<file path="src/rtl/cordic_div_pkg.sv">
// ============================================================================
// Module      : cordic_div_pkg
// Description : Shared state encoding and saturation helper for the
//               linear-mode CORDIC sequential divider.
// Revision    : 1.0 - initial parametrised release
// ============================================================================
`default_nettype none

package cordic_div_pkg;

    typedef enum logic [2:0] {
        ST_IDLE = 3'd0,
        ST_LOAD = 3'd1,
        ST_ITER = 3'd2,
        ST_CORR = 3'd3,
        ST_DONE = 3'd4
    } state_t;

    // Largest positive magnitude of a w-bit signed value: 2^(w-1)-1
    function automatic logic [63:0] sat_mag(input int unsigned w);
        sat_mag = (64'd1 << (w - 1)) - 64'd1;
    endfunction

endpackage

`default_nettype wire

</file>
<file path="src/rtl/cordic_lin_step.sv">
// ============================================================================
// Module      : cordic_lin_step
// Description : One combinational linear-mode CORDIC digit. Moves the
//               residual toward zero by X*2^s and books +/-2^s into the
//               quotient accumulator.
// Revision    : 1.0 - initial parametrised release
// ============================================================================
`default_nettype none

module cordic_lin_step #(
    parameter int YW = 17,
    parameter int XW = 8,
    parameter int ZW = 8,
    parameter int SW = 3
) (
    input  logic signed [YW-1:0] y,
    input  logic        [XW-1:0] x,
    input  logic signed [ZW-1:0] z,
    input  logic        [SW-1:0] s,
    input  logic                 dir,     // 1: residual non-negative, subtract
    output logic signed [YW-1:0] y_next,
    output logic signed [ZW-1:0] z_next
);

    logic [YW-1:0] x_term;
    logic [ZW-1:0] z_term;

    // Shifted divisor and digit weight replace the old 2^-i table
    always_comb begin
        x_term = {{(YW-XW){1'b0}}, x} << s;
        z_term = {{(ZW-1){1'b0}}, 1'b1} << s;
        if (dir) begin
            y_next = y - $signed(x_term);
            z_next = z + $signed(z_term);
        end else begin
            y_next = y + $signed(x_term);
            z_next = z - $signed(z_term);
        end
    end

endmodule

`default_nettype wire

</file>
<file path="src/rtl/cordic_div_seq.sv">
// ============================================================================
// Module      : cordic_div_seq
// Description : Sequential signed divider, quotient =
//               trunc((dividend * 2^FRAC) / divisor), using non-restoring
//               linear CORDIC digits, valid/ready handshake, saturation
//               with ovf/dbz flags and optional early exit.
// Revision    : 1.0 - initial parametrised release
// ============================================================================
`default_nettype none

module cordic_div_seq
    import cordic_div_pkg::*;
#(
    parameter int W          = 8,
    parameter int FRAC       = 0,
    parameter int EARLY_EXIT = 1
) (
    input  logic         clk,
    input  logic         rst,
    input  logic         in_valid,
    output logic         in_ready,
    input  logic [W-1:0] dividend,
    input  logic [W-1:0] divisor,
    output logic         out_valid,
    input  logic         out_ready,
    output logic [W-1:0] quotient,
    output logic         ovf,
    output logic         dbz
);

    localparam int YW = 2 * W + FRAC + 1;
    localparam int SW = $clog2(W);
    localparam logic [63:0]  SAT64   = sat_mag(W);
    localparam logic [W-1:0] SAT_POS = SAT64[W-1:0];
    localparam logic [W-1:0] SAT_NEG = -SAT_POS;

    state_t state, next_state;

    logic [W-1:0]         dvd_q, dvs_q, abs_d;
    logic                 sign_q, load_phase;
    logic signed [YW-1:0] y, y_next;
    logic signed [W-1:0]  z, z_next;
    logic [SW-1:0]        k, s;

    logic [W-1:0]  dvd_mag, dvs_mag, z_corr, corr_q;
    logic [YW-1:0] x_limit;
    logic          ovf_cond, res_zero, last_digit;

    // Magnitudes, range test, digit shift and the final correction
    always_comb begin
        dvd_mag    = dvd_q[W-1] ? -dvd_q : dvd_q;
        dvs_mag    = dvs_q[W-1] ? -dvs_q : dvs_q;
        x_limit    = {{(YW-W){1'b0}}, abs_d} << (W - 1);
        ovf_cond   = $unsigned(y) >= x_limit;
        res_zero   = (EARLY_EXIT != 0) && (y == '0);
        last_digit = (k == SW'(W - 2));
        s          = SW'(W - 2) - k;
        z_corr     = y[YW-1] ? $unsigned(z) - W'(1) : $unsigned(z);
        corr_q     = sign_q ? -z_corr : z_corr;
    end

    cordic_lin_step #(
        .YW (YW),
        .XW (W),
        .ZW (W),
        .SW (SW)
    ) u_step (
        .y      (y),
        .x      (abs_d),
        .z      (z),
        .s      (s),
        .dir    (~y[YW-1]),
        .y_next (y_next),
        .z_next (z_next)
    );

    // State register
    always_ff @(posedge clk or posedge rst) begin
        if (rst) state <= ST_IDLE;
        else     state <= next_state;
    end

    // Next-state decode and handshake outputs
    always_comb begin
        next_state = state;
        in_ready   = 1'b0;
        out_valid  = 1'b0;
        case (state)
            ST_IDLE: begin
                in_ready = 1'b1;
                if (in_valid) next_state = ST_LOAD;
            end
            ST_LOAD: begin
                if (load_phase) begin
                    if (abs_d == '0 || ovf_cond) next_state = ST_DONE;
                    else                         next_state = ST_ITER;
                end
            end
            ST_ITER: begin
                if (res_zero || last_digit) next_state = ST_CORR;
            end
            ST_CORR: next_state = ST_DONE;
            ST_DONE: begin
                out_valid = 1'b1;
                if (out_ready) next_state = ST_IDLE;
            end
            default: next_state = ST_IDLE;
        endcase
    end

    // Operand capture, two-cycle load, digit iteration and result register
    always_ff @(posedge clk or posedge rst) begin
        if (rst) begin
            dvd_q      <= '0;
            dvs_q      <= '0;
            abs_d      <= '0;
            sign_q     <= 1'b0;
            load_phase <= 1'b0;
            y          <= '0;
            z          <= '0;
            k          <= '0;
            quotient   <= '0;
            ovf        <= 1'b0;
            dbz        <= 1'b0;
        end else begin
            case (state)
                ST_IDLE: begin
                    if (in_valid) begin
                        dvd_q      <= dividend;
                        dvs_q      <= divisor;
                        load_phase <= 1'b0;
                    end
                end
                ST_LOAD: begin
                    if (!load_phase) begin
                        load_phase <= 1'b1;
                        abs_d      <= dvs_mag;
                        sign_q     <= dvd_q[W-1] ^ dvs_q[W-1];
                        y          <= $signed({{(YW-W){1'b0}}, dvd_mag}) <<< FRAC;
                        z          <= '0;
                        k          <= '0;
                    end else begin
                        load_phase <= 1'b0;
                        if (abs_d == '0) begin
                            quotient <= dvd_q[W-1] ? SAT_NEG : SAT_POS;
                            dbz      <= 1'b1;
                            ovf      <= 1'b0;
                        end else if (ovf_cond) begin
                            quotient <= sign_q ? SAT_NEG : SAT_POS;
                            ovf      <= 1'b1;
                            dbz      <= 1'b0;
                        end
                    end
                end
                ST_ITER: begin
                    if (!res_zero) begin
                        y <= y_next;
                        z <= z_next;
                        k <= k + SW'(1);
                    end
                end
                ST_CORR: begin
                    quotient <= corr_q;
                    ovf      <= 1'b0;
                    dbz      <= 1'b0;
                end
                default: ;
            endcase
        end
    end

endmodule

`default_nettype wire
</file>
<file path="config.mk">
export PLATFORM = asap7
export DESIGN_NAME = cordic_div_seq
export DESIGN_NICKNAME = d
export VERILOG_FILES = /design/src/rtl/cordic_div_pkg.sv /design/src/rtl/cordic_lin_step.sv /design/src/rtl/cordic_div_seq.sv
export SDC_FILE = /design/constraint.sdc
export NUM_CORES = 1
export LEC_CHECK = 0
export ABC_AREA = 0
export ABC_CLOCK_PERIOD_IN_PS = 850
export BUFFER_PORTS_ARGS = -buffer_cell BUFx2_ASAP7_75t_R
export CAP_MARGIN = 30
export CELL_PAD_IN_SITES_DETAIL_PLACEMENT = 2
export CELL_PAD_IN_SITES_GLOBAL_PLACEMENT = 2
export CORE_UTILIZATION = 35
export CORNER = TC
export CTS_CLUSTER_DIAMETER = 10
export DETAILED_ROUTE_END_ITERATION = 8
export PLACE_DENSITY_LB_ADDON = 0.1
export SETUP_SLACK_MARGIN = 10.0
export SYNTH_ARGS = -nofsm -noshare
export SYNTH_HDL_FRONTEND = slang
export SYNTH_SLANG_ARGS = --single-unit
</file>
<file path="constraint.sdc">
# times in ps, capacitances in fF
create_clock -name clk -period 850 [get_ports clk]
set_input_delay 127.5 -clock clk [delete_from_list [all_inputs] [get_ports clk]]
set_output_delay 127.5 -clock clk [all_outputs]
set_load 2 [all_outputs]
</file>
<file path="asap7_excerpts/config.mk">
# Excerpt of asap7/config.mk
# A value set with ?= is a default, which the design's own settings replace.
export DONT_USE_CELLS          = *x1p*_ASAP7* *xp*_ASAP7*
export DONT_USE_CELLS          += SDF* ICG*
export PLACE_DENSITY ?= 0.60
export MIN_ROUTING_LAYER       ?= M2
export MIN_CLK_ROUTING_LAYER   ?= M4
export MAX_ROUTING_LAYER       ?= M7
</file>
<file path="asap7_excerpts/tech.lef">
# Excerpt of asap7/lef/asap7_tech_1x_201209.lef
LAYER M1
  TYPE ROUTING ;
  DIRECTION VERTICAL ;
  PITCH 0.036 ;
  WIDTH 0.018 ;
END M1
LAYER M2
  TYPE ROUTING ;
  DIRECTION HORIZONTAL ;
  WIDTH 0.018 ;
  PITCH 0.045 0.036 ;
END M2
LAYER M3
  TYPE ROUTING ;
  DIRECTION VERTICAL ;
  PITCH 0.036 ;
  WIDTH 0.018 ;
END M3
LAYER M4
  TYPE ROUTING ;
  DIRECTION HORIZONTAL ;
  PITCH 0.048 ;
  WIDTH 0.024 ;
END M4
LAYER M5
  TYPE ROUTING ;
  DIRECTION VERTICAL ;
  PITCH 0.048 ;
  WIDTH 0.024 ;
END M5
LAYER M6
  TYPE ROUTING ;
  DIRECTION HORIZONTAL ;
  PITCH 0.064 ;
  WIDTH 0.032 ;
END M6
LAYER M7
  TYPE ROUTING ;
  DIRECTION VERTICAL ;
  PITCH 0.064 ;
  WIDTH 0.032 ;
  TYPE ROUTING ;
  DIRECTION VERTICAL ;
END M7
# Excerpt of asap7/lef/asap7sc7p5t_28_R_1x_220121a.lef
SITE asap7sc7p5t
  CLASS CORE ;
  SIZE 0.054 BY 0.270 ;
END asap7sc7p5t
</file>
<file path="asap7_excerpts/setRC.tcl">
# Excerpt of asap7/setRC.tcl
# Resistance in kohm and capacitance in fF, per um of wire. Final timing uses extracted values instead.
set_layer_rc -layer M2 -resistance 4.62311E-02 -capacitance 1.84542E-01
set_layer_rc -layer M3 -resistance 3.63251E-02 -capacitance 1.53955E-01
set_layer_rc -layer M4 -resistance 2.03083E-02 -capacitance 1.89434E-01
set_layer_rc -layer M5 -resistance 1.93005E-02 -capacitance 1.71593E-01
set_layer_rc -layer M6 -resistance 1.18619E-02 -capacitance 1.76146E-01
set_layer_rc -layer M7 -resistance 1.25311E-02 -capacitance 1.47030E-01
set_wire_rc -signal -resistance 3.23151E-02 -capacitance 1.73323E-01
set_wire_rc -clock -resistance 5.13971E-02 -capacitance 1.44549E-01
</file>
<file path="asap7_excerpts/cells.lib">
/* An excerpt, not the whole library; the values are those that the flow read. Cells: for some kinds
   of gate, the type with the most instances after synthesis of run 1. It also covers part of the
   worst setup path after layout of run 1. Delay tables are given for some arcs of that path, cut to
   the rows and columns near its slews and loads. Of an arc's conditions, only those that set its
   delay on the path are kept. Further tables are examples, with their first few index points only.
   All files have the units and conditions of the first. Other cells, attributes and tables are
   omitted. */
/* asap7/lib/NLDM/asap7sc7p5t_AO_RVT_TT_nldm_211120.lib.gz */
library (asap7sc7p5t_AO_RVT_TT_nldm_211120) {
  delay_model : table_lookup;
  capacitive_load_unit (1,ff);
  leakage_power_unit : "1pW";
  time_unit : "1ps";
  voltage_unit : "1V";
  nom_temperature : 25;
  nom_voltage : 0.7;
  operating_conditions (PVT_0P7V_25C) {
    process : 1;
    temperature : 25;
    voltage : 0.7;
  }
  lu_table_template (delay_template_7x7_x1) {
    variable_1 : input_net_transition;
    variable_2 : total_output_net_capacitance;
  }
  cell (AO21x1_ASAP7_75t_R) {
    area : 0.08748;
    leakage_power () {
      value : 121.333;
    }
    pin (Y) {
      direction : output;
      function : "(A1 * A2) + (B)";
    }
    pin (A1) {
      direction : input;
      capacitance : 0.556025;
      rise_capacitance : 0.556025;
      fall_capacitance : 0.547479;
    }
    pin (A2) {
      direction : input;
      capacitance : 0.57002;
      rise_capacitance : 0.57002;
      fall_capacitance : 0.56961;
    }
    pin (B) {
      direction : input;
      capacitance : 0.570737;
      rise_capacitance : 0.56451;
      fall_capacitance : 0.570737;
    }
  }
  cell (AO22x1_ASAP7_75t_R) {
    area : 0.13122;
    pin (Y) {
      direction : output;
      function : "(A1 * A2) + (B1 * B2)";
      timing () {
        related_pin : "B1";
        timing_sense : positive_unate;
        timing_type : combinational;
        when : "(!A1 * A2 * B2)";
        cell_fall (delay_template_7x7_x1) {
          index_1 ("10, 20");
          index_2 ("0.72, 1.44, 2.88");
          values ( \
            "26.1323, 29.4411, 35.0247", \
            "29.4518, 32.7635, 38.3066" \
          );
        }
      }
    }
    pin (A1) {
      direction : input;
      capacitance : 0.373286;
      rise_capacitance : 0.373286;
      fall_capacitance : 0.372736;
    }
    pin (A2) {
      direction : input;
      capacitance : 0.408576;
      rise_capacitance : 0.404259;
      fall_capacitance : 0.408576;
    }
    pin (B1) {
      direction : input;
      capacitance : 0.396932;
      rise_capacitance : 0.396932;
      fall_capacitance : 0.391589;
    }
    pin (B2) {
      direction : input;
      capacitance : 0.423442;
      rise_capacitance : 0.423442;
      fall_capacitance : 0.423239;
    }
  }
}
/* asap7/lib/NLDM/asap7sc7p5t_INVBUF_RVT_TT_nldm_220122.lib.gz */
library (asap7sc7p5t_INVBUF_RVT_TT_nldm_211120) {
  cell (INVx1_ASAP7_75t_R) {
    area : 0.04374;
    leakage_power () {
      value : 51.1588;
    }
    pin (Y) {
      direction : output;
      function : "!A";
    }
    pin (A) {
      direction : input;
      capacitance : 0.619928;
      rise_capacitance : 0.619928;
      fall_capacitance : 0.619647;
    }
  }
}
/* asap7/lib/NLDM/asap7sc7p5t_OA_RVT_TT_nldm_211120.lib.gz */
library (asap7sc7p5t_OA_RVT_TT_nldm_211120) {
  lu_table_template (delay_template_7x7_x1) {
    variable_1 : input_net_transition;
    variable_2 : total_output_net_capacitance;
  }
  cell (OA211x2_ASAP7_75t_R) {
    area : 0.11664;
    pin (Y) {
      direction : output;
      function : "(A1 * B * C) + (A2 * B * C)";
      timing () {
        related_pin : "C";
        timing_sense : positive_unate;
        timing_type : combinational;
        when : "(A1 * A2 * B)";
        cell_fall (delay_template_7x7_x1) {
          index_1 ("10, 20");
          index_2 ("1.44, 2.88, 5.76");
          values ( \
            "38.6479, 42.7264, 49.1665", \
            "42.104, 46.1781, 52.5883" \
          );
        }
      }
    }
    pin (A1) {
      direction : input;
      capacitance : 0.488092;
      rise_capacitance : 0.483123;
      fall_capacitance : 0.488092;
    }
    pin (A2) {
      direction : input;
      capacitance : 0.516908;
      rise_capacitance : 0.516651;
      fall_capacitance : 0.516908;
    }
    pin (B) {
      direction : input;
      capacitance : 0.393812;
      rise_capacitance : 0.393812;
      fall_capacitance : 0.387549;
    }
    pin (C) {
      direction : input;
      capacitance : 0.404454;
      rise_capacitance : 0.404454;
      fall_capacitance : 0.395856;
    }
  }
  cell (OA21x2_ASAP7_75t_R) {
    area : 0.10206;
    leakage_power () {
      value : 177.822;
    }
    pin (Y) {
      direction : output;
      function : "(A1 * B) + (A2 * B)";
    }
    pin (A1) {
      direction : input;
      capacitance : 0.554684;
      rise_capacitance : 0.547145;
      fall_capacitance : 0.554684;
    }
    pin (A2) {
      direction : input;
      capacitance : 0.584891;
      rise_capacitance : 0.583924;
      fall_capacitance : 0.584891;
    }
    pin (B) {
      direction : input;
      capacitance : 0.572654;
      rise_capacitance : 0.572654;
      fall_capacitance : 0.565111;
    }
  }
}
/* asap7/lib/NLDM/asap7sc7p5t_SEQ_RVT_TT_nldm_220123.lib */
library (asap7sc7p5t_SEQ_RVT_TT_nldm_220123) {
  lu_table_template (delay_template_7x7) {
    variable_1 : input_net_transition;
    variable_2 : total_output_net_capacitance;
  }
  power_lut_template (passive_power_template_7x1) {
    variable_1 : input_transition_time;
  }
  cell (DFFASRHQNx1_ASAP7_75t_R) {
    area : 0.37908;
    leakage_power () {
      value : 288.555;
    }
    pin (QN) {
      direction : output;
      function : "IQN";
      timing () {
        related_pin : "CLK";
        timing_sense : non_unate;
        timing_type : rising_edge;
        cell_rise (delay_template_7x7) {
          index_1 ("20, 40");
          index_2 ("2.88, 5.76, 11.52");
          values ( \
            "70.0939, 84.197, 108.496", \
            "75.668, 89.7751, 114.05" \
          );
        }
      }
    }
    pin (CLK) {
      direction : input;
      capacitance : 0.462899;
      rise_capacitance : 0.462899;
      fall_capacitance : 0.461096;
      internal_power () {
        when : "(!D * !RESETN * !SETN * !QN)";
        rise_power (passive_power_template_7x1) {
          index_1 ("5, 10, 20");
          values ( \
            "0.267014, 0.264108, 0.259228" \
          );
        }
      }
    }
    pin (D) {
      direction : input;
      capacitance : 0.561679;
      rise_capacitance : 0.561679;
      fall_capacitance : 0.558755;
    }
    pin (RESETN) {
      direction : input;
      capacitance : 0.73979;
      rise_capacitance : 0.73979;
      fall_capacitance : 0.737324;
    }
    pin (SETN) {
      direction : input;
      capacitance : 1.07945;
      rise_capacitance : 1.07724;
      fall_capacitance : 1.07945;
    }
    ff (IQN,IQNN) {
      clear : "!SETN";
      clocked_on : "CLK";
      next_state : "!D";
      preset : "!RESETN";
    }
  }
}
/* asap7/lib/NLDM/asap7sc7p5t_SIMPLE_RVT_TT_nldm_211120.lib.gz */
library (asap7sc7p5t_SIMPLE_RVT_TT_nldm_211120) {
  lu_table_template (delay_template_7x7_x1) {
    variable_1 : input_net_transition;
    variable_2 : total_output_net_capacitance;
  }
  cell (NAND2x1_ASAP7_75t_R) {
    area : 0.08748;
    leakage_power () {
      value : 91.2355;
    }
    pin (Y) {
      direction : output;
      function : "(!A) + (!B)";
    }
    pin (A) {
      direction : input;
      capacitance : 0.990183;
      rise_capacitance : 0.990183;
      fall_capacitance : 0.953971;
    }
    pin (B) {
      direction : input;
      capacitance : 0.990331;
      rise_capacitance : 0.988843;
      fall_capacitance : 0.990331;
    }
  }
  cell (NAND3x1_ASAP7_75t_R) {
    area : 0.16038;
    pin (Y) {
      direction : output;
      function : "(!A) + (!B) + (!C)";
      timing () {
        related_pin : "B";
        timing_sense : negative_unate;
        timing_type : combinational;
        cell_rise (delay_template_7x7_x1) {
          index_1 ("5, 10, 20");
          index_2 ("0.72, 1.44");
          values ( \
            "12.3234, 15.3164", \
            "13.9522, 16.9927", \
            "17.5412, 20.597" \
          );
        }
      }
    }
    pin (A) {
      direction : input;
      capacitance : 1.29358;
      rise_capacitance : 1.29249;
      fall_capacitance : 1.29358;
    }
    pin (B) {
      direction : input;
      capacitance : 1.26033;
      rise_capacitance : 1.26033;
      fall_capacitance : 1.20717;
    }
    pin (C) {
      direction : input;
      capacitance : 1.208;
      rise_capacitance : 1.208;
      fall_capacitance : 1.14982;
    }
  }
  cell (NOR2x2_ASAP7_75t_R) {
    area : 0.1458;
    pin (Y) {
      direction : output;
      function : "(!A * !B)";
      timing () {
        related_pin : "A";
        timing_sense : negative_unate;
        timing_type : combinational;
        cell_fall (delay_template_7x7_x1) {
          index_1 ("40, 80, 160");
          index_2 ("1.44, 2.88, 5.76");
          values ( \
            "18.053, 21.9103, 27.9938", \
            "24.284, 29.2631, 37.7358", \
            "32.8852, 39.7277, 51.1371" \
          );
        }
      }
    }
    pin (A) {
      direction : input;
      capacitance : 1.93079;
      rise_capacitance : 1.86264;
      fall_capacitance : 1.93079;
    }
    pin (B) {
      direction : input;
      capacitance : 2.05083;
      rise_capacitance : 2.05083;
      fall_capacitance : 2.04352;
    }
  }
  cell (OR5x1_ASAP7_75t_R) {
    area : 0.11664;
    pin (Y) {
      direction : output;
      function : "(A) + (B) + (C) + (D) + (E)";
      timing () {
        related_pin : "C";
        timing_sense : positive_unate;
        timing_type : combinational;
        cell_fall (delay_template_7x7_x1) {
          index_1 ("20, 40");
          index_2 ("1.44, 2.88");
          values ( \
            "50.6988, 57.9767", \
            "54.5835, 61.8386" \
          );
        }
      }
    }
    pin (A) {
      direction : input;
      capacitance : 0.516661;
      rise_capacitance : 0.516661;
      fall_capacitance : 0.515297;
    }
    pin (B) {
      direction : input;
      capacitance : 0.469667;
      rise_capacitance : 0.458156;
      fall_capacitance : 0.469667;
    }
    pin (C) {
      direction : input;
      capacitance : 0.468006;
      rise_capacitance : 0.456165;
      fall_capacitance : 0.468006;
    }
    pin (D) {
      direction : input;
      capacitance : 0.468636;
      rise_capacitance : 0.457041;
      fall_capacitance : 0.468636;
    }
    pin (E) {
      direction : input;
      capacitance : 0.505944;
      rise_capacitance : 0.493509;
      fall_capacitance : 0.505944;
    }
  }
  cell (XNOR2x2_ASAP7_75t_R) {
    area : 0.16038;
    pin (Y) {
      direction : output;
      function : "(A * B) + (!A * !B)";
      timing () {
        related_pin : "B";
        timing_sense : negative_unate;
        timing_type : combinational;
        when : "!A";
        cell_fall (delay_template_7x7_x1) {
          index_1 ("20, 40, 80, 160");
          index_2 ("1.44, 2.88, 5.76");
          values ( \
            "38.2382, 41.883, 47.8217", \
            "42.1618, 45.8018, 51.7357", \
            "47.7911, 51.4048, 57.3205", \
            "55.7011, 59.3283, 65.2642" \
          );
        }
      }
    }
    pin (A) {
      direction : input;
      capacitance : 0.972655;
      rise_capacitance : 0.968393;
      fall_capacitance : 0.972655;
    }
    pin (B) {
      direction : input;
      capacitance : 0.940348;
      rise_capacitance : 0.940348;
      fall_capacitance : 0.83577;
    }
  }
}
</file>
* Word-level counts from Yosys, hierarchy flattened *
Cells that the tools add are included.

storage, ports and cells
  bits in read-only memories = 0
  bits in latches = 0
  word-level logic and storage cells = 93
  output and inout bits = 12
  input port bits = 20
  RAM bits = 0
  memories = 0
  flip-flop bits (word level) = 67

operators by class
  equal/unequal tests = 12
  magnitude comparators = 1
  add/sub/neg operators = 10
  bitwise gates (word level) = 2
  shifts and indexed selects = 2
  reductions and logical operators = 14
  multiply operators = 0
  div/mod/pow operators = 0
  muxes and demuxes = 40

operators with widths
  cell                   number
  $mux W8                12
  $mux W17               3
  $pmux W17 S2           1
  $pmux W8 S2            2
  $neg A8 Y8             3
  $mux W3                7
  $add A17 B17 Y17       1
  $ge A17 B15 Y1         1
  $logic_not A17 Y1      1
  $shl A8 B3 Y17         1
  $sub A17 B17 Y17       1
  $pmux W3 S5            1
  $ne A2 B2 Y1 const B   6
  $mux W1                10
  $add A8 B8 Y8          1
  $logic_not A8 Y1       1
  $shl A1 B3 Y8 const A  1
  $sub A8 B1 Y8 const B  1
  $sub A8 B8 Y8          1
  $eq A3 B2 Y1 const B   2
  $eq A3 B3 Y1 const B   2
  $pmux W1 S2            3
  $pmux W3 S2            1
  $reduce_and A2 Y1      3
  other kinds (11)       15

* Logic depth before layout (Yosys ltp) *
Gate-level depths: netlist of run 1.

  depth after elaboration = 6
  mapped depth = 17
  gate-level depth less buffers = 15

* Modules after synthesis *
Synthesis of run 1 repeated with hierarchy kept, for this count alone.

second synthesis, totals
  cells, all modules = 729
  area total of the unflattened synthesis = 93.006 um^2

modules (own cells, without submodules)
  module           sequential area each (um^2)  cells an instance  area each (um^2)  instances
  cordic_div_seq   25.398                       411                57.591            1
  cordic_lin_step  0.000                        318                35.415            1

* Worst setup path after synthesis of run 1 *
Ideal clock, no wire load.

  path kind = reg2reg
  from = register k[0]
  to = register y[15]
  cell stages (with the launch flop) = 15
  path buffers = 1
  period minus slack after synthesis = 555.0 ps
  data required time = 828.0 ps
  setup slack = 295.0 ps
  arrival = 533.0 ps
  setup time = 22.0 ps
  cell sequence = DFFASRHQNx1 INVx1 BUFx2 OA211x2 NOR3x1 AO21x2 OR5x1 OR3x1 AO22x1 AOI21x1 XNOR2x2 OR4x1 OA211x2 NAND3x1 AO32x1

between the ends
  word-level cells in the longest chain between the ends = 6
  elaborated cells between the ends (all ways) = 7
  those cells by class = add/sub (3); shift (1); mux (3)

RTL lines
  what                                                         line                                          source
  start, declared                                              cordic_div_seq.sv:43                          logic [SW-1:0] k, s;
  start signal, assigned                                       cordic_div_seq.sv:159                         k <= k + SW'(1);
  $sub A3 B3 Y3 (*)                                            cordic_div_seq.sv:57                          s = SW'(W - 2) - k;
  $shl A8 B3 Y17 (*)                                           cordic_lin_step.sv:30                         x_term = {{(YW-XW){1'b0}}, x} << s;
  $sub A17 B17 Y17 / $add A17 B17 Y17 (equally long branches)  cordic_lin_step.sv:33, cordic_lin_step.sv:36
  $mux W17 (*)                                                 cordic_lin_step.sv:32                         if (dir) begin
  $mux W17 (*)                                                 cordic_div_seq.sv:156                         if (!res_zero) begin
  $pmux W17 S2 (*)                                             cordic_div_seq.sv:126                         case (state)
  end signal, assigned                                         cordic_div_seq.sv:139                         y <= $signed({{(YW-W){1'b0}}, dvd_mag}) <<< FRAC;
  end signal, assigned                                         cordic_div_seq.sv:157                         y <= y_next;
  end, declared                                                cordic_div_seq.sv:41                          logic signed [YW-1:0] y, y_next;

Every way passes the cells marked *; elsewhere a longest branch is shown, timed or not. The select of a mux whose other input is x is not followed.
A chain may end at the register's enable or synchronous reset.

* Worst setup path in the final report of run 1 *
Same ends and word-level chain as after synthesis.

* Use of the excerpt's cells after synthesis of run 1 *
instances and area
  cell type         number  area of all instances (um^2)
  DFFASRHQNx1       67      25.398
  INVx1             60      2.624
  AO21x1            55      4.811
  OA21x2            49      5.001
  NAND2x1           39      3.412
  XNOR2x2           26      4.170
  OA211x2           22      2.566
  AO22x1            7       0.919
  OR5x1             5       0.583
  NAND3x1           4       0.642
  NOR2x2            1       0.146
  other types (32)  351     38.783
  all cells         686     89.055

* Worst setup path after layout of run 1, arc by arc *
With extracted wires. A load is pins plus wire; the timer also models wire resistance, so a delay can differ from the table's value at that load.

launch
  path kind = reg2reg
  launch clock arrival = 64.8 ps

arc by arc
  cell type    timing arc  edge in and out  input wire delay (ps)  input slew (ps)  fanout  load capacitance (fF)  arc delay (ps)
  DFFASRHQNx1  CLK -> QN   rise -> rise     0.0                    26.5             14      11.42                  109.0
  NOR2x2       A -> Y      rise -> fall     1.7                    115.0            5       5.21                   41.7
  XNOR2x1      B -> Y      fall -> fall     0.2                    45.1             16      14.82                  68.3
  AO221x1      C -> Y      fall -> fall     0.9                    122.3            3       2.52                   59.2
  AO21x2       A1 -> Y     fall -> fall     0.3                    26.6             5       4.40                   37.2
  OR5x1        C -> Y      fall -> fall     0.6                    23.0             3       2.40                   56.1
  OR3x1        B -> Y      fall -> fall     0.1                    29.3             2       1.56                   37.1
  AO22x1       B1 -> Y     fall -> fall     0.1                    19.1             1       1.08                   30.8
  AOI21x1      A2 -> Y     fall -> rise     0.1                    15.9             6       5.95                   33.2
  XNOR2x2      B -> Y      rise -> fall     1.0                    65.0             3       2.20                   47.5
  OR4x1        D -> Y      fall -> fall     0.2                    15.8             1       0.66                   38.4
  OA211x2      C -> Y      fall -> fall     0.1                    13.6             2       1.93                   41.3
  NAND3x1      B -> Y      fall -> rise     0.1                    17.2             1       0.52                   15.7
  AO32x1       A2 -> Y     rise -> rise     0.0                    18.8             1       0.62                   25.3

at the end point
  arrival = 710.8 ps
  data required time = 896.5 ps
  setup slack = 185.7 ps

==> results of run 1 <==
-- area by class of cell --
cell class                 instances  area [sq um]
clock inverter                     5         0.656
multi-input combinational        519          57.8
sequential                        67          25.4
timing repair buffer              38          3.11
fill                            1515           152
tap                              116          3.38
clock buffer                      10          1.09
tie                               67          2.93
inverter                          61          2.71
-- power by group through the flow --
| stage | registers [uW] | logic [uW] | clock network (uW) |
|---|---|---|---|
| 2_1_floorplan | 191 | 660 | 0 |
| 3_3_place_gp | 216 | 708 | 0 |
| 3_5_place_dp | 218 | 718 | 0 |
| 4_1_cts | 215 | 720 | 66.9 |
| 5_1_grt | 219 | 751 | 69.9 |
| 6_report | 214 | 716 | 64.7 |
-- layout by cell type, fill, tap and decap left out, drive strengths merged, types with 5 or more instances in the layout --
master      n
FA          7
MAJ        17
INV        65
BUF        48
OA31        5
NAND2      39
AO21       56
AND2       29
OA211      22
OR5         5
OR3        36
NOR2       31
AND4        8
XNOR2      30
XOR2       17
OR2        30
OA21       49
OAI21      29
AND3       31
AO22        7
AOI21      24
TIEHI      67
DFFASRHQN  67
AO211       6
OR4         9
-- kinds of logic (layout without fill, tap and decap cells) --
logic type / after synthesis / in the layout / synth area share
fa+ha+maj: 24 / 24 / 0.0411
simple gates: 227 / 227 / 0.234
other cells: 1 / 67 / 0.000491
buf+inv: 99 / 114 / 0.0652
compound gates: 221 / 221 / 0.289
flops: 67 / 67 / 0.285
xor+xnor: 47 / 47 / 0.0853
-- per-layer routing --
| metal | global-route usage | routed length, um | vias up |
|---|---|---|---|
| M3 | 0.185 | 1180 | 190 |
| M4 | 0.0149 | 91 | 24 |
| M6 | 0 | 0 | 0 |
| M7 | 0 | 0 | - |
| M5 | 0.0124 | 21 | 0 |
| M1 | - | - | 2471 |
| M2 | 0.194 | 927 | 3864 |
-- state kept, by name, indices dropped and copies added (netlist names), 3 cells and up --
name and cells:
state 3, abs_d 8, y 17, dvs_q 8, quotient 8, k 3
dvd_q 8, z 8
-- stage by stage --
step,total power (uW),cells
after global placement,924,867
after detailed placement,935,868
after CTS,1000,883
after floorplan,851,752
final,995,883
after global routing,1040,883
-- worst max-delay path, delay by kind of cell (launching register included) --
kind	cells	cell delay, ps
xor+xnor	2	116
compound gates	6	227
flops	1	109
simple gates	5	189
-- final timing paths --
| kind | endpoint | slack, ps |
|---|---|---|
| worst min-delay path | quotient[2]$_DFFE_PP0P_ | 57 |
| min in group asynchronous | state[2]$_DFFE_PP0P_ | 92 |
| worst min register to register | quotient[2]$_DFFE_PP0P_ | 57 |
| worst max register to register | y[15]$_DFFE_PP0P_ | 186 |
| max in group asynchronous | dvs_q[2]$_DFFE_PP0P_ | 676 |
| worst max-delay path | y[15]$_DFFE_PP0P_ | 186 |
==> results.ini, run 1 <==
[critical_path]
end_kind = flip-flop
r2r_cells = 13
r2r-start = k[0]$_DFFE_PP0P_
cp_slowest_cell = DFFASRHQNx1
required_ps = 896
crit_start = k[0]$_DFFE_PP0P_
path_cells = NOR2x2 > XNOR2x1 > AO221x1 > AO21x2 > OR5x1 > OR3x1 > AO22x1 > AOI21x1 > XNOR2x2 > OR4x1 > OA211x2 > NAND3x1 > AO32x1
cp.arrival_ps = 711
worstPathMaxFanout = 16
crit_path_max_incr_delay_ps = 109
startpoint_type = flip-flop
crit_type = flip-flop to flip-flop

[yosys]
synth_flop_cell = DFFASRHQNx1
synthTopCellsByArea = DFFASRHQNx1 (29%), OA21x2 (5.6%), AO21x1 (5.4%), XNOR2x2 (4.7%), NAND2x1 (3.8%)
async_flop_share = 1.00
yosysMostFrequentCell = DFFASRHQNx1
synth_common_cells = DFFASRHQNx1 (67), INVx1 (60), AO21x1 (55)
yosys_warnings = 1
yosys.cell_types.count = 43
synth_area_leader_cell = DFFASRHQNx1
synth_area_per_cell_sq_um = 0.130
synth-seq-area-share = 0.285
netlist_instances = 686
ys_seq_elements = 67
synth_area_sq_um = 89.1
yosysTopAreaCellShare = 0.285

[floorplan]
ioPinCount = 32
die_h_um = 18.0
start_util = 0.358
rows = 58
die_w_um = 18.0
die-area_sq_um = 322
coreArea_sq_um = 249

[detailed_routing]
routedWlPerCell_um = 2.51
firstDrtPassIters = 3
ant_nets = 0
vias = 6549
avgViaCountPerCell = 7.42
drc = 0
drt_wl_total_mm = 2.22
drt_iter0_drc = 122

[sta]
maxSlewViolCount = 0
finalCritPeriodShare = 0.782
post-route-min-period_ps = 664
setup_viol_count_final = 0
fmax_mhz = 1510
setup_ws_ps = 186
rsz0062_at_grt = no
finalSetupTns_ps = 0
clock_skew_ps = 5.79
maxSlewHeadroom = 0.165
hold_violations = 0
hold_ws_ps = 56.8
worst_slew_pin_slew_ps = 267

[cts]
clk_pin_slew_ps = 27
clock_latency_ps = 65
cts_buffer_depth = 2
h-tree-depth = 3
cts-root-buf = BUFx4
clock_sinks = 67
cts_tree = built
ctsHoldBuffers = 0
cts_inserted_buffers = 9
postCtsSetupRepairBufs = 0
cts-resized-gates = 0

[placement]
place_hpwl_mm = 1.72
place_congestion = 0.555
numPortBuffers = 31
pre_cts_slack_ps = 194
place_area_sq_um = 95.3

[hold_path]
min_path_type = flip-flop to flip-flop
hp-start = quotient[2]$_DFFE_PP0P_
hold_depth = 1

[global_routing]
overflow = 0
grt_pass1_wl_mm = 3.45
grt.total_usage = 0.0844
grt_pass1_vias = 6341
grt_max_degree = 38

[power_and_ir_drop]
p_clk_frac = 0.065
pwr-share-seq = 0.215
swShare = 0.460
peakVddDrop_mv = 2.21
power_frac_comb = 0.720
p_switching_uw = 458
powerDensity_mw_per_mm2 = 10200
power_leakage_uw = 0.0714
internal-power_uw = 537

[finish]
design_area_sq_um = 97.1
area_delta_synth_final_pct = 9.02
drive_gt1_frac = 0.346
fin_util = 0.391
nets = 790
antenna_cells = 0

[outcome]
status = complete, no violations

[run]
cap_violations = 0

Power figures use the tool's default switching activity.
==> run 2: changes to the inputs <==
Settings changed: ABC_CLOCK_PERIOD_IN_PS 850 to 670.
Clock period 850 ps to 670 ps, I/O delays scaled along.
==> results.ini, run 2 (synthesis results as in run 1) <==
[outcome]
status = complete, no violations

[floorplan]
die_h_um = 18.0
die_w_um = 18.0
start_util = 0.358
die-area_sq_um = 322
rows = 58
ioPinCount = 32
coreArea_sq_um = 249

[critical_path]
cp_slowest_cell = DFFASRHQNx1
startpoint_type = flip-flop
required_ps = 718
crit_type = flip-flop to flip-flop
crit_start = k[1]$_DFFE_PP0P_
end_kind = flip-flop
worstPathMaxFanout = 20
path_cells = BUFx3 > NOR2x1 > AO211x2 > AO221x1 > AO21x2 > OR5x1 > OR3x1 > AO22x1 > AOI21x1 > XNOR2x2 > OR4x1 > OA211x2 > NAND3x1 > AO32x1
crit_path_max_incr_delay_ps = 93
cp.arrival_ps = 674
r2r-start = k[1]$_DFFE_PP0P_

[cts]
cts_buffer_depth = 2
postCtsSetupRepairBufs = 0
cts_inserted_buffers = 9
cts-root-buf = BUFx4
h-tree-depth = 3
clock_sinks = 67
clk_pin_slew_ps = 30
cts_tree = built
ctsHoldBuffers = 0
cts-resized-gates = 0
clock_latency_ps = 68

[power_and_ir_drop]
powerDensity_mw_per_mm2 = 13000
internal-power_uw = 687
pwr-share-seq = 0.213
power_frac_comb = 0.718
p_clk_frac = 0.069
swShare = 0.460
p_switching_uw = 586
peakVddDrop_mv = 2.93
power_leakage_uw = 0.0732

[sta]
setup_viol_count_final = 0
maxSlewViolCount = 0
finalCritPeriodShare = 0.934
rsz0062_at_grt = no
clock_skew_ps = 6.73
maxSlewHeadroom = 0.178
post-route-min-period_ps = 626
finalSetupTns_ps = 0
setup_ws_ps = 44.3
worst_slew_pin_slew_ps = 263
hold_violations = 0
fmax_mhz = 1600
hold_ws_ps = 50.0

[placement]
numPortBuffers = 31
place_congestion = 0.555
pre_cts_slack_ps = 49.2
place_hpwl_mm = 1.75

[detailed_routing]
routedWlPerCell_um = 2.51
dr_wl_m4_um = 91
firstDrtPassIters = 3
drc = 0
routed-wl-m3_mm = 1.19
ant_nets = 0
drt_wl_total_mm = 2.24
drt_iter0_drc = 107
avgViaCountPerCell = 7.35
wl_m2_um = 927
vias = 6553

[global_routing]
grt.total_usage = 0.0858
grt_pass1_wl_mm = 3.52
grt_pass1_vias = 6500
grt_max_degree = 68
overflow = 0

[finish]
area_delta_synth_final_pct = 10.1
drive_gt1_frac = 0.353
nFillCells = 1515
largest_register_ff_count = 17
nets = 798
antenna_cells = 0
top_register = y
final_cell_mix = DFFASRHQNx1 (67), TIEHIx1 (67), INVx1 (59), AO21x1 (55), OA21x2 (49)

[hold_path]
hp-start = dividend[5]
min_path_type = input pin to flip-flop

[run]
cap_violations = 0

==> run 2: power groups by stage <==
stage | Sequential [uW] | Combinational (uW) | Clock (uW)
final | 272 | 913 | 87.8
after global routing | 278 | 959 | 92.7
after CTS | 273 | 918 | 89.1
after detailed placement | 276 | 915 | 0
after global placement | 275 | 902 | 0
after floorplan | 243 | 837 | 0
==> run 2: per-layer routing <==
metal,share of wire,global-route usage,up-vias
M2,0.41,0.199,3854
M6,0,0,0
M4,0.041,0.0147,26
M1,-,-,2488
M7,0,0,-
M3,0.53,0.186,185
M5,0.013,0.0144,0
==> run 2: final timing paths <==
path | to | slack [ps] | depth (start not counted)
worst min register to register | quotient[5]$_DFFE_PP0P_ | 57 | 1
worst max register to register | y[15]$_DFFE_PP0P_ | 44 | 14
min in group asynchronous | dvd_q[7]$_DFFE_PP0P_ | 56 | 3
worst min-delay path | dvd_q[5]$_DFFE_PP0P_ | 50 | 2
max in group asynchronous | y[11]$_DFFE_PP0P_ | 526 | 4
worst max-delay path | y[15]$_DFFE_PP0P_ | 44 | 14
==> run 2: worst max-delay path: cells and delay by family, from the launching register on <==
family | cells | cell delay [ps]
buffers and inverters | 1 | 52
DFF | 1 | 93
xor gates and xnor gates | 1 | 47
and+or+nand+nor | 5 | 173
AOI/OAI and AO/OA | 7 | 234
==> run 2: metrics by stage <==
| step | cells | power, uW | utilization | cell area (sq um) |
|---|---|---|---|---|
| 2_1_floorplan | 752 | 1080 | - | 91.9 |
| 3_3_place_gp | 875 | 1180 | 0.385 | 95.7 |
| 3_5_place_dp | 875 | 1190 | 0.385 | 95.7 |
| 4_1_cts | 891 | 1280 | 0.393 | 97.6 |
| 5_1_grt | 892 | 1330 | 0.394 | 98.1 |
| 6_report | 892 | 1270 | 0.394 | 98.1 |
==> run 2: layout make-up <==
| type | instances | area, sq um | share of cell area |
|---|---|---|---|
| clock buffer | 10 | 1.12 | 0.0114 |
| timing repair buffer | 46 | 3.92 | 0.0400 |
| multi-input combinational | 519 | 57.8 | 0.590 |
| tap | 116 | 3.38 | 0.0345 |
| sequential | 67 | 25.4 | 0.259 |
| inverter | 61 | 2.71 | 0.0277 |
| tie | 67 | 2.93 | 0.0299 |
| clock inverter | 6 | 0.773 | 0.00788 |
==> run 3: changes to the inputs <==
Settings changed: BUFFER_PORTS_ARGS -buffer_cell BUFx2_ASAP7_75t_R to not set, DONT_BUFFER_PORTS set to 1.
==> results.ini, run 3 (synthesis results as in run 1) <==
[sta]
worst_slew_pin_slew_ps = 262
maxSlewHeadroom = 0.181
rsz0062_at_grt = no
maxSlewViolCount = 0
fmax_mhz = 1600
finalSetupTns_ps = 0
setup_viol_count_final = 0
hold_violations = 0
hold_ws_ps = 37.3
finalCritPeriodShare = 0.932
clock_skew_ps = 5.37
post-route-min-period_ps = 624

[power_and_ir_drop]
internal-power_uw = 677
powerDensity_mw_per_mm2 = 13200
swShare = 0.460
power_uw = 1250
peakVddDrop_mv = 3.82
power_frac_comb = 0.717
p_clk_frac = 0.067
p_switching_uw = 577
power_leakage_uw = 0.0704
pwr-share-seq = 0.217

[global_routing]
grt_pass1_vias = 6218
grt_max_degree = 68
overflow = 0
grt.total_usage = 0.0834
grt_pass1_wl_mm = 3.40

[cts]
cts_tree = built
cts_inserted_buffers = 9
clock_sinks = 67
cts_buffer_depth = 2
cts-resized-gates = 0
h-tree-depth = 3
postCtsSetupRepairBufs = 0
ctsHoldBuffers = 0
cts-root-buf = BUFx4
clock_latency_ps = 66
clk_pin_slew_ps = 26

[critical_path]
crit_path_max_incr_delay_ps = 95
cp_slowest_cell = DFFASRHQNx1
cp.arrival_ps = 671
required_ps = 717
startpoint_type = flip-flop
path_cells = BUFx3 > NOR2x1 > AO211x2 > AO221x1 > AO21x2 > OR5x1 > OR3x1 > AO22x1 > AOI21x1 > XNOR2x2 > OR4x1 > OA211x2 > NAND3x1 > AO32x1
worstPathMaxFanout = 20
end_kind = flip-flop
crit_type = flip-flop to flip-flop

[finish]
largest_register_ff_count = 17
area_delta_synth_final_pct = 7.07
top_register = y
nets = 765
nFillCells = 1499
final_cell_mix = DFFASRHQNx1 (67), TIEHIx1 (67), INVx1 (59), AO21x1 (55), OA21x2 (49)
antenna_cells = 0
drive_gt1_frac = 0.324

[detailed_routing]
firstDrtPassIters = 3
vias = 6368
drc = 0
avgViaCountPerCell = 7.41
routedWlPerCell_um = 2.53
ant_nets = 0
drt_wl_total_mm = 2.17
drt_iter0_drc = 129

[placement]
place_hpwl_mm = 1.70
numPortBuffers = 0
place_congestion = 0.560

[floorplan]
coreArea_sq_um = 249
die_h_um = 18.0
start_util = 0.358
ioPinCount = 32
die_w_um = 18.0
rows = 58
die-area_sq_um = 322

[hold_path]
min_path_type = input pin to flip-flop

[run]
cap_violations = 0

[outcome]
status = complete, no violations

run 3: cell count changes in the layout (fill, tap and decap cells not counted), sizes merged:
cell / previous run / this run
BUF: 56 / 24
CKINVDC: 1 / 0
run 3: per-layer routing:
metal / up-vias / wire length, um / track usage
M7: - / 0 / 0
M6: 0 / 0 / 0
M5: 0 / 24 / 0.0117
M4: 22 / 77 / 0.0156
M3: 170 / 1140 / 0.181
M2: 3751 / 926 / 0.194
M1: 2425 / - / -
run 3: worst paths after layout:
| kind | startpoint | cells past startpoint | to | slack, ps |
|---|---|---|---|---|
| min in group asynchronous | rst | 2 | dvd_q[6]$_DFFE_PP0P_ | 44 |
| max in group asynchronous | rst | 3 | y[9]$_DFFE_PP0P_ | 538 |
| hold / removal | dividend[7] | 1 | dvd_q[7]$_DFFE_PP0P_ | 37 |
| hold reg to reg | quotient[4]$_DFFE_PP0P_ | 1 | quotient[4]$_DFFE_PP0P_ | 57 |
| setup / recovery | k[1]$_DFFE_PP0P_ | 14 | y[15]$_DFFE_PP0P_ | 46 |
| setup reg to reg | k[1]$_DFFE_PP0P_ | 14 | y[15]$_DFFE_PP0P_ | 46 |
run 3: critical path: cells and delay by family (launching register included):
kind	cells	cell delay (ps)
xor+xnor	1	47
simple gates	5	171
flops	1	95
compound gates	7	236
buf+inv	1	54
run 3: cell type report:
type	count	area, sq um	share of cell area
inverter	61	2.71	0.0284
tie	67	2.93	0.0307
multi-input combinational	519	57.8	0.606
sequential	67	25.4	0.266
timing repair buffer	13	1.49	0.0156
tap	116	3.38	0.0355
clock buffer	11	1.20	0.0125
clock inverter	5	0.437	0.00459
run 3: stage by stage:
step,cell area [sq um],worst slack [ps],std cells,utilization
2_1_floorplan,91.9,115,752,-
3_3_place_gp,93.3,58.1,842,0.375
3_5_place_dp,93.3,49.4,842,0.375
4_1_cts,94.9,47.9,858,0.382
5_1_grt,95.4,26.4,859,0.384
6_report,95.4,45.8,859,0.384
run 3: power by group through the flow:
| stage | logic (uW) | clock network, uW | registers (uW) |
|---|---|---|---|
| 6_report | 899 | 83.5 | 272 |
| 5_1_grt | 944 | 88.7 | 279 |
| 4_1_cts | 904 | 85.6 | 273 |
| 3_5_place_dp | 902 | 0 | 276 |
| 3_3_place_gp | 890 | 0 | 275 |
| 2_1_floorplan | 837 | 0 | 243 |
